--- src/rtl/approx_add_arbiter.sv ---
// Round-robin arbiter sharing one lower-part-OR approximate adder between NREQ requesters.
// One grant per cycle; the sum is returned through a registered response slot tagged with ID and level.
module approx_add_arbiter #(
   parameter int W     = 8,
   parameter int NREQ  = 4,
   parameter int LVL_W = 4
) (
   input  logic                    clk,
   input  logic                    rst_n,
   input  logic [NREQ-1:0]         req_valid,
   output logic [NREQ-1:0]         req_ready,
   input  logic [NREQ*W-1:0]       req_a,
   input  logic [NREQ*W-1:0]       req_b,
   input  logic [NREQ*LVL_W-1:0]   req_lvl,
   output logic                    resp_valid,
   input  logic                    resp_ready,
   output logic [W:0]              resp_y,
   output logic [$clog2(NREQ)-1:0] resp_id,
   output logic [LVL_W-1:0]        resp_lvl
);

   localparam int IDW = $clog2(NREQ);

   function automatic logic [LVL_W-1:0] clamp_lvl(input logic [LVL_W-1:0] lvl);
      if (int'(lvl) > W) return LVL_W'(W);
      return lvl;
   endfunction

   // Bits below p are OR'd; the top approximated bit pair seeds the exact upper carry chain.
   function automatic logic [W:0] approx_add(input logic [W-1:0] a, input logic [W-1:0] b,
                                             input logic [LVL_W-1:0] p);
      logic [W:0] y;
      logic       c;
      y = '0;
      c = 1'b0;
      for (int i = 0; i < W; i++) begin
         if (i < int'(p)) begin
            y[i] = a[i] | b[i];
            if (i == int'(p) - 1) c = a[i] & b[i];
         end else begin
            y[i] = a[i] ^ b[i] ^ c;
            c    = (a[i] & b[i]) | ((a[i] | b[i]) & c);
         end
      end
      y[W] = c;
      return y;
   endfunction

   logic [IDW-1:0]   r_ptr;
   logic             r_valid;
   logic [W:0]       r_y;
   logic [IDW-1:0]   r_id;
   logic [LVL_W-1:0] r_lvl;

   logic             w_slot_free;
   logic             w_found;
   logic             w_accept;
   logic [IDW-1:0]   w_gnt;
   logic [IDW-1:0]   w_ptr_nxt;
   logic [W-1:0]     w_a;
   logic [W-1:0]     w_b;
   logic [LVL_W-1:0] w_lvl_eff;
   logic [W:0]       w_sum;

   always_comb begin
      int j;
      j       = 0;
      w_found = 1'b0;
      w_gnt   = '0;
      for (int k = 0; k < NREQ; k++) begin
         j = int'(r_ptr) + k;
         if (j >= NREQ) j = j - NREQ;
         if (!w_found && req_valid[IDW'(j)]) begin
            w_found = 1'b1;
            w_gnt   = IDW'(j);
         end
      end
   end

   assign w_slot_free = !r_valid || resp_ready;
   assign w_accept    = rst_n && w_slot_free && w_found;
   assign req_ready   = w_accept ? (NREQ'(1) << w_gnt) : '0;
   assign w_ptr_nxt   = (int'(w_gnt) == NREQ - 1) ? '0 : w_gnt + 1'b1;

   assign w_a       = req_a[w_gnt*W +: W];
   assign w_b       = req_b[w_gnt*W +: W];
   assign w_lvl_eff = clamp_lvl(req_lvl[w_gnt*LVL_W +: LVL_W]);
   assign w_sum     = approx_add(w_a, w_b, w_lvl_eff);

   // Response slot: an accept overwrites, a drain without accept empties it
   always_ff @(posedge clk) begin
      if (!rst_n) begin
         r_valid <= 1'b0;
         r_y     <= '0;
         r_id    <= '0;
         r_lvl   <= '0;
         r_ptr   <= '0;
      end else if (w_accept) begin
         r_valid <= 1'b1;
         r_y     <= w_sum;
         r_id    <= w_gnt;
         r_lvl   <= w_lvl_eff;
         r_ptr   <= w_ptr_nxt;
      end else if (resp_ready) begin
         r_valid <= 1'b0;
      end
   end

   assign resp_valid = r_valid;
   assign resp_y     = r_y;
   assign resp_id    = r_id;
   assign resp_lvl   = r_lvl;

endmodule

--- config.mk ---
export PLATFORM = ihp-sg13g2
export DESIGN_NAME = approx_add_arbiter
export DESIGN_NICKNAME = d
export VERILOG_FILES = /design/src/rtl/approx_add_arbiter.sv
export SDC_FILE = /design/constraint.sdc
export NUM_CORES = 1
export LEC_CHECK = 0
export ABC_AREA = 1
export CELL_PAD_IN_SITES_DETAIL_PLACEMENT = 1
export CELL_PAD_IN_SITES_GLOBAL_PLACEMENT = 1
export CORE_MARGIN = 22
export CORE_UTILIZATION = 48
export DETAILED_ROUTE_END_ITERATION = 10
export DONT_BUFFER_PORTS = 1
export HOLD_SLACK_MARGIN = 0.1
export PLACE_DENSITY_LB_ADDON = 0.1
export SETUP_SLACK_MARGIN = 0.4
export SYNTH_ARGS = -nofsm -noshare
export SYNTH_HDL_FRONTEND = slang
export SYNTH_SLANG_ARGS = --single-unit
--- constraint.sdc ---
create_clock -name clk -period 4.9 [get_ports clk]
set_input_delay 0.98 -clock clk [delete_from_list [all_inputs] [get_ports clk]]
set_output_delay 0.98 -clock clk [all_outputs]
set_load 0.01 [all_outputs]
Word-level counts from Yosys, hierarchy flattened
Index checks and enable logic that the tools add are counted.
{"block": "word_totals", "n_memories": 0, "ramBits": 0, "out_inout_bits": 20, "word_cells": 155, "ff_bits": 18, "latch_bits": 0, "in_bits": 87, "rom_bits": 0}
{"block": "classes", "reduce_logical": 12, "n_div": 0, "shifts": 4, "order_cmp": 17, "muxes": 55, "addsub": 9, "mul": 0, "eq_ne": 8, "bitwise": 45}
{"operator": "indexed part select 32 x 6 -> 8 bit", "count": 2}
{"operator": "two-way mux 1 bit", "count": 39}
{"operator": "logical NOT 32 bit", "count": 1}
{"operator": "equality test 4 x 5 -> 1 bit (first input constant)", "count": 4}
{"operator": "two-way mux 2 bit", "count": 9}
{"operator": "less-than comparator 2 x 4 -> 1 bit (second input constant)", "count": 4}
{"operator": "less-than comparator 3 x 4 -> 1 bit (first input constant)", "count": 4}
{"operator": "indexed part select 16 x 5 -> 4 bit", "count": 1}
{"operator": "bitwise AND 1 bit", "count": 15}
{"operator": "bitwise OR 1 bit", "count": 15}
{"operator": "bitwise XOR 1 bit", "count": 15}
{"operator": "two-way mux 4 bit", "count": 3}
{"operator": "equality test 3 x 5 -> 1 bit (first input constant)", "count": 2}
{"operator": "greater-or-equal comparator 3 bit (second input constant)", "count": 3}
{"operator": "binary-select mux 1 bit (select 2 bit)", "count": 4}
{"operator": "less-than comparator 1 x 4 -> 1 bit (first input constant)", "count": 2}
{"operator": "less-than comparator 2 x 4 -> 1 bit (first input constant)", "count": 2}
{"operator": "subtractor 2 x 1 -> 2 bit (second input constant)", "count": 4}
{"operator": "adder 2 x 2 -> 3 bit (second input constant)", "count": 2}
{"operator": "equality test 2 x 5 -> 1 bit (first input constant)", "count": 1}
{"operator": "logical AND 1 bit", "count": 5}
{"operator": "subtractor 4 x 1 -> 5 bit (second input constant)", "count": 1}
{"operator": "> comparator 4 bit (second input constant)", "count": 1}
{"operator": "logical NOT 1 bit", "count": 4}
{"operator": "other kinds (7)", "count": 7}

Logic depth before layout (Yosys ltp)
Gate-level depths: netlist (run 1).
{"block": "depth", "depth_word": 44, "mapped_depth": 29}

Worst setup path after synthesis (run 1)
OpenSTA, ideal clock, no wires.
{"block": "synth_timing", "path_kind": "input to register", "start": "in req_valid[3]", "end": "reg r_y[7] (netlist: resp_y[7])", "path_stages": 27, "setup_time_ps": 125, "slack_ps": 2128, "t_arrival_ps": 2647, "n_path_buf": 1, "required_time_ps": 4775, "path_cell_list": "inv_1 -> nand2_1 -> nand2_1 -> nor2b_1 -> nor2_1 -> nand2_1 -> nand3_1 -> nand2_2 -> buf_4 -> nand3_1 -> nand2_2 -> nor2_2 -> nand2_2 -> nor2_2 -> nand3_1 -> nand3_1 -> nand2_2 -> nand2_1 -> nand2_2 -> nand2_2 -> nand3_1 -> nand2_2 -> nand2_2 -> nand2_1 -> nand2_2 -> nand2_2 -> a21oi_2"}
{"block": "synth_between", "elab_chain_len": 41}
{"element": "start: declaration", "line_no": "10", "rtl": "input logic [NREQ-1:0] req_valid,"}
{"element": "binary-select mux 1 bit (select 2 bit)", "line_no": "73", "rtl": "if (!w_found && req_valid[IDW'(j)]) begin"}
{"element": "two-way mux 1 bit (not written as such) (2 in a row)", "line_no": "73"}
{"element": "two-way mux 1 bit", "line_no": "73"}
{"element": "logical NOT 1 bit", "line_no": "73"}
{"element": "logical AND 1 bit", "line_no": "73"}
{"element": "two-way mux 1 bit", "line_no": "73"}
{"element": "logical NOT 1 bit", "line_no": "73"}
{"element": "logical AND 1 bit", "line_no": "73"}
{"element": "[... 24 more ...]"}
{"element": "bitwise AND 1 bit", "line_no": "42", "rtl": "c = (a[i] & b[i]) | ((a[i] | b[i]) & c);"}
{"element": "bitwise OR 1 bit", "line_no": "42"}
{"element": "two-way mux 1 bit", "line_no": "37", "rtl": "if (i < int'(p)) begin"}
{"element": "bitwise AND 1 bit", "line_no": "42"}
{"element": "bitwise OR 1 bit", "line_no": "42"}
{"element": "two-way mux 1 bit", "line_no": "37"}
{"element": "bitwise XOR 1 bit", "line_no": "41", "rtl": "y[i] = a[i] ^ b[i] ^ c;"}
{"element": "two-way mux 1 bit", "line_no": "37"}
{"element": "end signal: assignment", "line_no": "100", "rtl": "r_y <= w_sum;"}
{"element": "end: declaration", "line_no": "51", "rtl": "logic [W:0] r_y;"}
Several ways; a longest one is shown, not always the timed one. The select of a mux whose other input is x is not followed.
A chain may end at the register's enable or synchronous reset.

Worst setup path after layout (run 1)
{"block": "layout_timing", "start": "in req_valid[0]", "end": "reg r_y[8] (netlist: resp_y[8])"}
{"block": "layout_between", "elab_chain_len": 42}
{"element": "binary-select mux 1 bit (select 2 bit)", "line_no": "73"}
{"element": "two-way mux 1 bit (not written as such) (2 in a row)", "line_no": "73"}
{"element": "two-way mux 1 bit", "line_no": "73"}
{"element": "logical NOT 1 bit", "line_no": "73"}
{"element": "logical AND 1 bit", "line_no": "73"}
{"element": "two-way mux 1 bit", "line_no": "73"}
{"element": "logical NOT 1 bit", "line_no": "73"}
{"element": "logical AND 1 bit", "line_no": "73"}
{"element": "[... 25 more ...]"}
{"element": "bitwise OR 1 bit", "line_no": "42"}
{"element": "two-way mux 1 bit", "line_no": "37"}
{"element": "bitwise AND 1 bit", "line_no": "42"}
{"element": "bitwise OR 1 bit", "line_no": "42"}
{"element": "two-way mux 1 bit", "line_no": "37"}
{"element": "bitwise AND 1 bit", "line_no": "42"}
{"element": "bitwise OR 1 bit", "line_no": "42"}
{"element": "two-way mux 1 bit", "line_no": "37"}
Several ways; a longest one is shown, not always the timed one. The select of a mux whose other input is x is not followed.

==> impl.org, run 1 <==
** Status
- Run status :: completed

** Synth
- Synth Warn # :: 1
- By area the synthesized netlist is led by sg13g2_dfrbpq_1 24%, sg13g2_nand2_1 22%, sg13g2_nor2_1 8.2%, sg13g2_nand3_1 7.8%, sg13g2_a21oi_1 7.0%.
- Cell type with the largest total area after synthesis :: sg13g2_dfrbpq_1
- In this run the mean area of a mapped cell was 10.44 sq um.
- Fraction of the mapped netlist area in simple logic gates :: 0.4695
- The synthesized netlist contains 25 unique library cells.
- The fraction of the mapped netlist area in compound gates came to 0.1607.
- Of the post-synthesis cell area, the part taken by muxes is 0.
- Synthesized cell area :: 3622 sq um
- The synthesized design contains 18 register bits.
- Parity-gate share of the synthesized area counting xor and xnor cells :: 0.03207
- Of the post-synthesis cell area, the dominant cell type holds 0.2435.
- By area, the combinational part of the netlist is dominated by simple AND/OR/NAND/NOR gates.
- Sequential share of the synthesized area :: 0.2435
- Synthesized instance count :: 347

** Timing
- Max-fanout violation count :: 0
- At the pin with the least slew margin, the transition time is 0.3050 ns.
- Setup repair after global routing left no endpoint under its margin.
- In this run the tightest slew margin relative to its limit is 0.8784.
- Derived from the worst setup path, the maximum achievable clock frequency is 307.8 MHz.
- Of the available clock period, the critical path in the final layout requires 0.6631.
- Between clock sinks in the finished design, the worst skew comes to 0.004286 ns.
- Post-layout min period :: 3.249 ns
- Final Hold Fails :: 0
- The max-slew violation count came to 0.
- Number of setup violations in the final report :: 0
- Adding up every negative setup slack in the final design gives 0 ns.

** Floorplan
- 107 I/O pins were placed.
- Overall die height :: 130.9 um
- # Taps :: 0
- The total area inside the core boundary comes to 7185 sq um.
- Area of the die :: 17,120 sq um
- Initial Util :: 0.5040
- Die width :: 130.9 um
- After floorplanning, the core was divided into 22 placement rows.

** Global routing
- Maximum number of pins on one net before global-route repair :: 12
- Global-route wire length before repair :: 15,270 um
- Antenna violations before repair :: 0
- Global routing finished with a remaining overflow of 0.
- Number of global-route vias before repair :: 2,312
- In the global route stage, overall resource usage came out at 0.07817.

** Layout
- Of the cells placed in the final design, the portion with a size suffix greater than 1 is 0.06101.
- Final net count :: 464
- The library cell used most frequently in the layout, excluding fill and tap cells, is sg13g2_nand2_1.
- The number of antenna diodes in the final layout is 0.
- Area Overhead vs Synth :: 5.711%
- Leaving out fill and tap cells, the most frequent cells in the layout are 109 x sg13g2_nand2_1, 41 x sg13g2_nor2_1, 36 x sg13g2_inv_1, 31 x sg13g2_nand3_1, 28 x sg13g2_a21oi_1.

** Place
- # port buffers :: 0
- Once detailed placement completed, the half-perimeter wirelength came to 8877 um.
- Routability-driven placement finished with a final weighted congestion of 0.6029.

** Drt
- Detailed Route WL :: 9925 um
- Drt drc :: 0
- Dividing the detail-routed wire length by the instance count gives 26.33 um.
- After detailed routing, the number of vias per cell comes to 5.711.
- 1st-iter DRT viols :: 91
- Count of vias placed by the detailed router :: 2,153
- Number of search-and-repair iterations in the first detailed-routing pass :: 4
- The count of nets left with antenna violations once routing finished came out at 0.

** Clocking
- Post-cts sizing count :: 0
- At the later pin of the worst-skew pair, clock insertion delay measures 0.18 ns.
- Clock-pin slew on the worst setup and hold paths :: 0.04 ns
- In this run the post-CTS setup repair buffer count came out at 0.
- The clock net in this run drives a total of 18 sinks.
- CTS tree :: built
- The clock tree synthesis step divided the H-tree into 2 levels.
- The root buffer cell chosen for the clock tree is sg13g2_buf_4.
- The clock passes through at most 2 buffers.
- Clock tree synthesis inserted a total of 5 buffers.
- Number of buffers added to fix hold violations after cts :: 0

** Critical path
- STA puts the critical path data arrival time at 3.30 ns.
- Maximum fanout along the worst path :: 8
- The kind of cell with the highest combined delay along the critical path is simple AND/OR/NAND/NOR gates.
- On the worst path, the slowest cell contributes a delay of 0.21 ns.
- Buffers & Inverters on Critical Path :: 2
- Critical path start-end classification :: in -> reg
- At the worst endpoint, the required time is 4.95 ns.
- Crit path launch type :: input port
- Among all stages on the critical path, the largest delay is contributed by sg13g2_nand3_1.
- The worst setup path is captured at a flip-flop.

** Worst hold path
- In this run the worst hold path is classified as reg -> reg.

** Flow run
- The tool flagged a number of max-cap violations equal to 0.
==> registers in the layout, indices dropped and copies added (netlist names) <==
name,flops
resp_valid,1
r_ptr,2
resp_y,9
resp_lvl,4
resp_id,2
==> cells in the mapped netlist, drive strengths merged <==
cell type	number
tiehi	1
nor3	5
a221oi	3
nand2b	2
nor2b	5
nand4	1
a22oi	19
nand2	120
a21oi	29
and2	4
nand3	31
buf	13
nor2	46
dfrbpq	18
inv	35
xnor2	5
o21ai	7
xor2	3
==> layout make-up <==
class,count,area (sq um)
clock buffer,5,72.58
clock inverter,2,10.89
fill,608,3357
inverter,35,196.0
multi-input combinational,280,2399
sequential,18,881.8
tie,18,130.6
timing repair buffer,19,137.9
==> kinds of logic (layout without fill, tap and decap cells) <==
kind of cell / Yosys count / in the layout
simple gates: 214 / 214
compound gates: 58 / 58
buf+inv: 48 / 61
flops: 18 / 18
xor+xnor: 8 / 8
other cells: 1 / 18
==> through the flow <==
stage,area (sq um),std cells,setup slack (ns),util,hold WS [ns]
floorplan,3745,364,2.128,-,0.3010
global placement,3745,370,1.587,0.5212,0.3292
detailed placement,3745,370,1.446,0.5212,0.3349
CTS,3828,377,1.622,0.5328,0.3459
global route,3828,377,1.334,0.5328,0.3639
finish,3828,377,1.651,0.5328,0.3392
==> layer usage <==
metal   vias up  global-route usage  routed length [um]
Metal2      963              0.1896                5177
Metal4        0                   0                  22
Metal1     1179                   -                   -
Metal3       11              0.1301                4725
Metal5        -                   0                   0
==> worst register-to-register path: cells and delay by family (launching register included) <==
kind | cells | stage delay, ns
AO/OA/AOI/OAI | 1 | 0.08
buffers and inverters | 5 | 0.76
flip-flops | 1 | 0.27
AND/OR/NAND/NOR | 22 | 1.93
==> worst paths after layout <==
kind                     start          to  slack [ns]  depth (start not counted)
setup / recovery  req_valid[0]   resp_y[8]        1.65                         25
hold / removal      resp_id[0]  resp_id[0]        0.34                          2
setup reg to reg      r_ptr[0]   resp_y[8]        1.76                         28
hold reg to reg     resp_id[0]  resp_id[0]        0.34                          2
Power of run 1 is not shown: default switching activity piles up to over one toggle a cycle in this logic, so the estimate is an artifact.
==> run 2, diff against run 1 <==
Settings changed: CORE_UTILIZATION 48 to 45.
Clock period 4.9 ns to 3.31 ns, I/O delays scaled along.
==> impl.org, run 2 (synthesized netlist as in run 1, its figures left out) <==
** Status
- Run status :: completed (unchanged)

** Clocking
- The clock network latency to the later pin of the worst-skew pair is 0.18 ns (about the same).
- TritonCTS Sinks :: 18 (unchanged)
- Clock-pin slew on the worst setup and hold paths :: 0.04 ns (about the same)
- The number of levels the H-tree was split into was 2 (unchanged).
- Number of buffers added to fix hold violations after cts :: 0 (unchanged)
- The total CTS buffers was 5 (unchanged).
- The cell at the root of the clock tree was sg13g2_buf_4 (unchanged).
- The worst-case clock buffer depth was 2 (unchanged).
- The CTS tree is built (unchanged).

** Floorplan
- The number of tap cells added at floorplan is 0 (unchanged).
- Site Rows :: 23 (was 22)
- Core footprint :: 7762 sq um (was 7185 sq um)
- The chip width came to 133.7 um (was 130.9 um).
- Area of the die :: 17,880 sq um (was 17,120 sq um)
- IO Pins :: 107 (unchanged)
- Overall die height :: 133.7 um (was 130.9 um)
- The initial core utilization came to 0.4666 (was 0.5040).

** Drt
- The routed via count is 2,219 (was 2,153).
- The first-pass iteration count of the detailed router was 4 (unchanged).
- Detailed Route WL :: 9890 um (was 9925 um)
- Routed wire per std cell :: 26.09 um (was 26.33 um)
- Antenna Nets Post-Route :: 0 (unchanged)
- 1st-iter DRT viols :: 72 (was 91)
- Detail-routed via count per cell :: 5.855 (was 5.711)
- The DRC violation count after routing was 0 (unchanged).

** Timing
- Worst max-slew margin expressed relative to the limit :: 0.9045 (was 0.8784)
- The total of endpoints with negative setup slack in the final report came to 0 (unchanged).
- The worst setup skew after layout came to 0.001942 ns (was 0.004286 ns).
- The post-route setup TNS is 0 ns (unchanged).
- Actual transition at the worst max-transition pin :: 0.2394 ns (was 0.3050 ns)
- The post-layout worst setup margin is 0.6460 ns (was 1.651 ns).
- The max-slew violation count was 0 (unchanged).
- Setup repair after global routing missed its margin :: no (unchanged)
- Timing would allow up to 375.4 MHz.
- Post-layout min period :: 2.664 ns
- The number of failing hold endpoints at the final stage was 0 (unchanged).
- Final period utilization :: 0.8048
- The max-fanout violation count was 0 (unchanged).

** Layout
- Most frequent cells in the layout :: 109 x sg13g2_nand2_1, 41 x sg13g2_nor2_1, 36 x sg13g2_inv_1, 31 x sg13g2_nand3_1, 28 x sg13g2_a21oi_1 (unchanged)
- Fill cell instance count of the final layout :: 647 (was 608)
- The leading cell type in the layout, fill and taps excluded was sg13g2_nand2_1 (unchanged).
- Area Overhead vs Synth :: 6.463% (was 5.711%)
- The flip-flop count of the largest register after layout was 9 (unchanged).
- The net count reported at finish came to 466 (was 464).
- Number of antenna diodes :: 0 (unchanged)
- Share of post-route cells with drive strength above 1 :: 0.07652 (was 0.06101)

** Critical path
- Worst EP required :: 3.38 ns (was 4.95 ns)
- The nature of the critical path startpoint was an input port (unchanged).
- Arrival time at the worst endpoint :: 2.73 ns (was 3.30 ns)
- The start-to-end type of the worst setup path is in -> reg (unchanged).
- Maximum fanout along the worst path :: 6 (was 8)
- Reg2Reg Depth :: 25 (was 28)
- The type of element capturing the critical path was a flip-flop (unchanged).

** Global routing
- Maximum number of pins on one net before global-route repair :: 12 (unchanged)
- Number of global-route vias before repair :: 2,414 (was 2,312)
- The remaining global-route overflow is 0 (unchanged).
- Global-route wire length before repair :: 15,410 um (was 15,270 um)
- The number of antenna violations at the first check in global routing came to 0 (unchanged).
- The aggregate global-route resource usage came to 0.07670 (was 0.07817).

** Place
- The final weighted congestion of routability-driven global placement was 0.6051 (was 0.6029).
- The final HPWL from detailed placement came to 8707 um (was 8877 um).
- The count of input and output buffers was 0 (unchanged).
- The pre-CTS setup slack is 0.3833 ns (was 1.446 ns).

** Flow run
- The number of maximum-capacitance constraint violations is 0 (unchanged).

** Worst hold path
- Worst hold path class :: reg -> reg (unchanged)
- The cell depth of the worst hold path is 2 (unchanged).
==> run 2: area by class of cell <==
type	instances	area, sq um	share of cell area
inverter	35	196.0	0.05082
clock inverter	2	10.89	0.002824
sequential	18	883.6	0.2292
multi-input combinational	280	2402	0.6231
tie	18	130.6	0.03388
clock buffer	5	72.58	0.01882
timing repair buffer	21	159.7	0.04141
==> run 2: path summary, 6_finish.rpt <==
path,start,to,slack [ns]
worst min-delay path,resp_id[0],resp_id[0],0.33
worst min register to register,resp_id[0],resp_id[0],0.33
worst max-delay path,req_valid[1],resp_y[7],0.65
worst max register to register,r_ptr[0],resp_y[7],0.73
==> run 2: worst max-delay path: stages <==
cell	delay, ns
sg13g2_inv_1	0.04
sg13g2_nor2_1	0.04
sg13g2_nor2_1	0.10
sg13g2_nor2_1	0.06
sg13g2_nor2_2	0.08
sg13g2_nand3_1	0.11
sg13g2_nand3_1	0.09
sg13g2_buf_1	0.17
sg13g2_nor2_2	0.12
sg13g2_nand2_1	0.05
sg13g2_nand2_1	0.06
sg13g2_nor2_2	0.12
sg13g2_buf_1	0.16
sg13g2_nand2_1	0.10
sg13g2_o21ai_1	0.14
sg13g2_and2_1	0.13
sg13g2_nand2_2	0.07
sg13g2_nand2_2	0.04
sg13g2_nand3_1	0.08
sg13g2_nand2_2	0.06
sg13g2_nand2_2	0.06
sg13g2_nand2_1	0.05
sg13g2_nand2_2	0.05
sg13g2_nand2_2	0.03
sg13g2_a21oi_2	0.04
==> run 2: layer usage <==
layer / wire length [um] / share of wire / vias up / GRT usage
Metal4: 114 / 0.012 / 0 / 0
Metal1: - / - / 1181 / -
Metal2: 4913 / 0.50 / 1016 / 0.1800
Metal5: 0 / 0 / - / 0
Metal3: 4862 / 0.49 / 22 / 0.1323
==> run 2: per-stage QoR <==
step                      cells    util  cell area, sq um  hold WS [ns]
after global routing        379  0.4967              3856        0.3507
after detailed placement    371  0.4834              3752        0.3269
after global placement      371  0.4834              3752        0.3227
after CTS                   378  0.4942              3836        0.3380
final                       379  0.4967              3856        0.3292
after floorplan             364       -              3745        0.3010
==> run 2: timing repair <==
| action | in CTS | in global routing |
|---|---|---|
| setup buffers | 0 | 1 |
| gates resized for setup | 0 | 6 |
| setup endpoints to repair | 0 | 4 |
Power of run 2 is left out for the same reason.
==> run 3, diff against run 2 <==
Settings changed: CORE_UTILIZATION 45 to 40.
Clock period 3.31 ns to 2.24 ns, I/O delays scaled along.
==> impl.org, run 3 (synthesized netlist as in run 1, its figures left out) <==
** Status
- Run status: complete, but fails checks (was completed).
- Violations in the final reports :: negative setup slack

** Place
- The count of input and output buffers came to 0 (unchanged).
- Total half-perimeter wirelength after legalization and detailed placement :: 9387 um (was 8707 um)
- The final weighted congestion of routability-driven global placement was 0.6076 (was 0.6051).
- The number of placed instances, taps included was 425 (was 371).
- The placed instance area came to 4244 sq um (was 3752 sq um).
- Pre-CTS WS :: -0.1891 ns (was 0.3833 ns)

** Layout
- The area added between synthesis and finish was 32.72% (was 6.463%).
- Most frequent cells in the layout: 80 x sg13g2_buf_1, 78 x sg13g2_nand2_1, 42 x sg13g2_nand2_2, 32 x sg13g2_inv_1, 31 x sg13g2_nand3_1 (was 109 x sg13g2_nand2_1, 41 x sg13g2_nor2_1, 36 x sg13g2_inv_1, 31 x sg13g2_nand3_1, 28 x sg13g2_a21oi_1).
- The leading cell type in the layout, fill and taps excluded was sg13g2_buf_1 (was sg13g2_nand2_1).
- Final net count :: 544 (was 466)
- Post-layout instance area :: 4806 sq um (was 3856 sq um)
- The area of all sequential standard cells is 883.6 sq um (unchanged).
- The flip-flop count of the largest register after layout was 9 (unchanged).
- The number of fill cells in the layout is 704 (was 647).
- Area of the multi-input gates :: 2618 sq um (was 2402 sq um)
- Share of post-route cells with drive strength above 1 :: 0.2298 (was 0.07652)
- The post-layout instance count excluding filler cells came to 457 (was 379).
- Final design utilization :: 0.5574 (was 0.4967)
- Number of antenna diodes :: 0 (unchanged)

** Global routing
- Metal2 usage :: 0.1899 (was 0.1800)
- Metal3 routing resource usage after global routing :: 0.1256 (was 0.1323)
- Number of global-route vias before repair :: 2,573 (was 2,414)
- The global-route wire length before repair is 16,880 um (was 15,410 um).
- Antenna violations before repair :: 0 (unchanged)
- The global routing's busiest layer is Metal2 (unchanged).
- The largest net degree at the start of global routing is 12 (unchanged).
- The remaining global-route overflow came to 0 (unchanged).
- Aggregate global-route resource usage :: 0.07696 (was 0.07670)
- Metal4 routing resource usage after global routing :: 0 (unchanged)

** Worst hold path
- Worst hold path class :: reg -> reg (unchanged)

** Timing
- Of the available clock period, the critical path in the final layout requires 1.037.
- The number of failing hold endpoints at the final stage was 0 (unchanged).
- Setup repair after global routing missed its margin :: yes (was no)
- Final Max Slew Viols :: 0 (unchanged)
- Post-route setup slack :: -0.08372 ns (was 0.6460 ns)
- The worst setup skew after layout is 0.002795 ns (was 0.001942 ns).
- The worst slew margin relative to its limit came to 0.9017 (was 0.9045).
- Timing would allow up to 430.3 MHz.
- The total of endpoints with negative setup slack in the final report came to 6 (was 0).
- Counting I/O delays and the setup requirement, the final critical path takes 2.324 ns.
- Actual transition at the worst max-transition pin :: 0.2464 ns (was 0.2394 ns)
- Max-fanout violation count :: 0 (unchanged)

** Critical path
- Startpoint of the worst setup timing path :: r_ptr[0] (was req_valid[1])
- The depth of the critical timing path with buffers and inverters included came to 27 (was 25).
- Cell repeated most along the worst path :: sg13g2_nand2_2 (unchanged)
- Critical path start-end classification :: reg -> reg (was in -> reg)
- The combined buffer and inverter count along the critical path came to 9 (was 3).
- The length in cells of the worst reg-to-reg path was 27 (was 25).
- The cell with the largest stage delay on the worst path is sg13g2_dfrbpq_2 (was sg13g2_buf_1).
- The type of element capturing the critical path is a flip-flop (unchanged).
- The cell family with the largest share of critical-path delay is simple AND/OR/NAND/NOR gates (unchanged).
- The nature of the critical path startpoint was a flip-flop (was input port).
- Worst reg2reg endpoint :: resp_y[3] (was resp_y[7])
- Start of the worst register-to-register path :: r_ptr[0] (unchanged)
- Worst EP required :: 2.30 ns (was 3.38 ns)
- Crit path largest cell delay :: 0.21 ns (was 0.17 ns)
- Arrival time at the worst endpoint :: 2.39 ns (was 2.73 ns)
- Worst setup path endpoint :: resp_y[3] (was resp_y[7])
- The largest driver fanout on the critical path is 8 (was 6).
- Register-to-register setup slack :: -0.08 ns (was 0.73 ns)

** Floorplan
- Initial Util :: 0.4200 (was 0.4666)
- The I/O pin count was 107 (unchanged).
- The core area is 8622 sq um (was 7762 sq um).
- The number of tap cells added at floorplan was 0 (unchanged).
- Overall die height :: 139.2 um (was 133.7 um)
- The number of core rows came to 24 (was 23).
- Die width :: 139.2 um (was 133.7 um)
- Area of the die :: 19,360 sq um (was 17,880 sq um)

** Clocking
- Clock latency on the worst-skew pair :: 0.19 ns (was 0.18 ns)
- Maximum clock path buffer count :: 2 (unchanged)
- Master cell of the clock root buffer :: sg13g2_buf_4 (unchanged)
- Clock-pin slew on the worst setup and hold paths :: 0.04 ns (about the same)
- Total number of H-tree levels :: 2 (unchanged)
- The total CTS buffers was 5 (unchanged).
- The clock sink count was 18 (unchanged).
- The CTS tree is built (unchanged).

** Drt
- Count of vias placed by the detailed router :: 2,427 (was 2,219)
- Drt drc :: 0 (unchanged)
- Antenna Nets Post-Route :: 0 (unchanged)
- The wire length reported by the detailed router is 11,280 um (was 9890 um).
- The via count normalized by instance count came to 5.311 (was 5.855).
- Number of search-and-repair iterations in the first detailed-routing pass :: 4 (unchanged)
- 1st-iter DRT viols :: 94 (was 72)
- The per-cell routed wire length came to 24.68 um (was 26.09 um).

** Flow run
- The number of maximum-capacitance constraint violations is 0 (unchanged).
==> run 3: cell type report <==
| type | instances | area share |
|---|---|---|
| clock buffer | 5 | 0.01510 |
| sequential | 18 | 0.1838 |
| tie | 18 | 0.02718 |
| timing repair buffer | 99 | 0.1831 |
| multi-input combinational | 280 | 0.5447 |
| inverter | 35 | 0.04379 |
| clock inverter | 2 | 0.002265 |
==> run 3: metal layers <==
layer   wire, um  part of all wire  vias up
Metal1         -                 -     1339
Metal2      6132              0.54     1077
Metal3      5105              0.45       11
Metal4        42            0.0037        0
Metal5         0                 0        -
==> run 3: how the worst min path moves through the flow <==
stage                from    endpoint  slack [ns]  cells after the start
6_report       resp_id[0]  resp_id[0]        0.33                      2
5_1_grt        resp_id[0]  resp_id[0]        0.35                      2
4_1_cts        resp_id[0]  resp_id[0]        0.34                      2
3_5_place_dp   resp_id[0]  resp_id[0]        0.33                      2
3_3_place_gp   resp_id[0]  resp_id[0]        0.33                      2
2_1_floorplan  resp_id[0]  resp_id[0]        0.30                      2
==> run 3: repair_timing <==
item	in CTS	in global routing
setup buffers	15	10
endpoints found under the setup margin	17	17
hold buffers	0	0
pin swaps	21	22
gates cloned	0	0
gates resized for setup	41	23
==> run 3: tightest hold or removal path: stages (launching register included) <==
cell and delay (ns):
sg13g2_dfrbpq_1 0.20, sg13g2_nand2_1 0.04, sg13g2_a21oi_1 0.05
==> run 3: through the flow <==
stage          setup TNS, ns  hold WS [ns]
6_report             -0.3406        0.3311
3_5_place_dp         -0.7311        0.3288
5_1_grt               -1.658        0.3550
3_3_place_gp         -0.4086        0.3256
4_1_cts             -0.07036        0.3391
2_1_floorplan              0        0.3010
Power of run 3 is left out for the same reason.
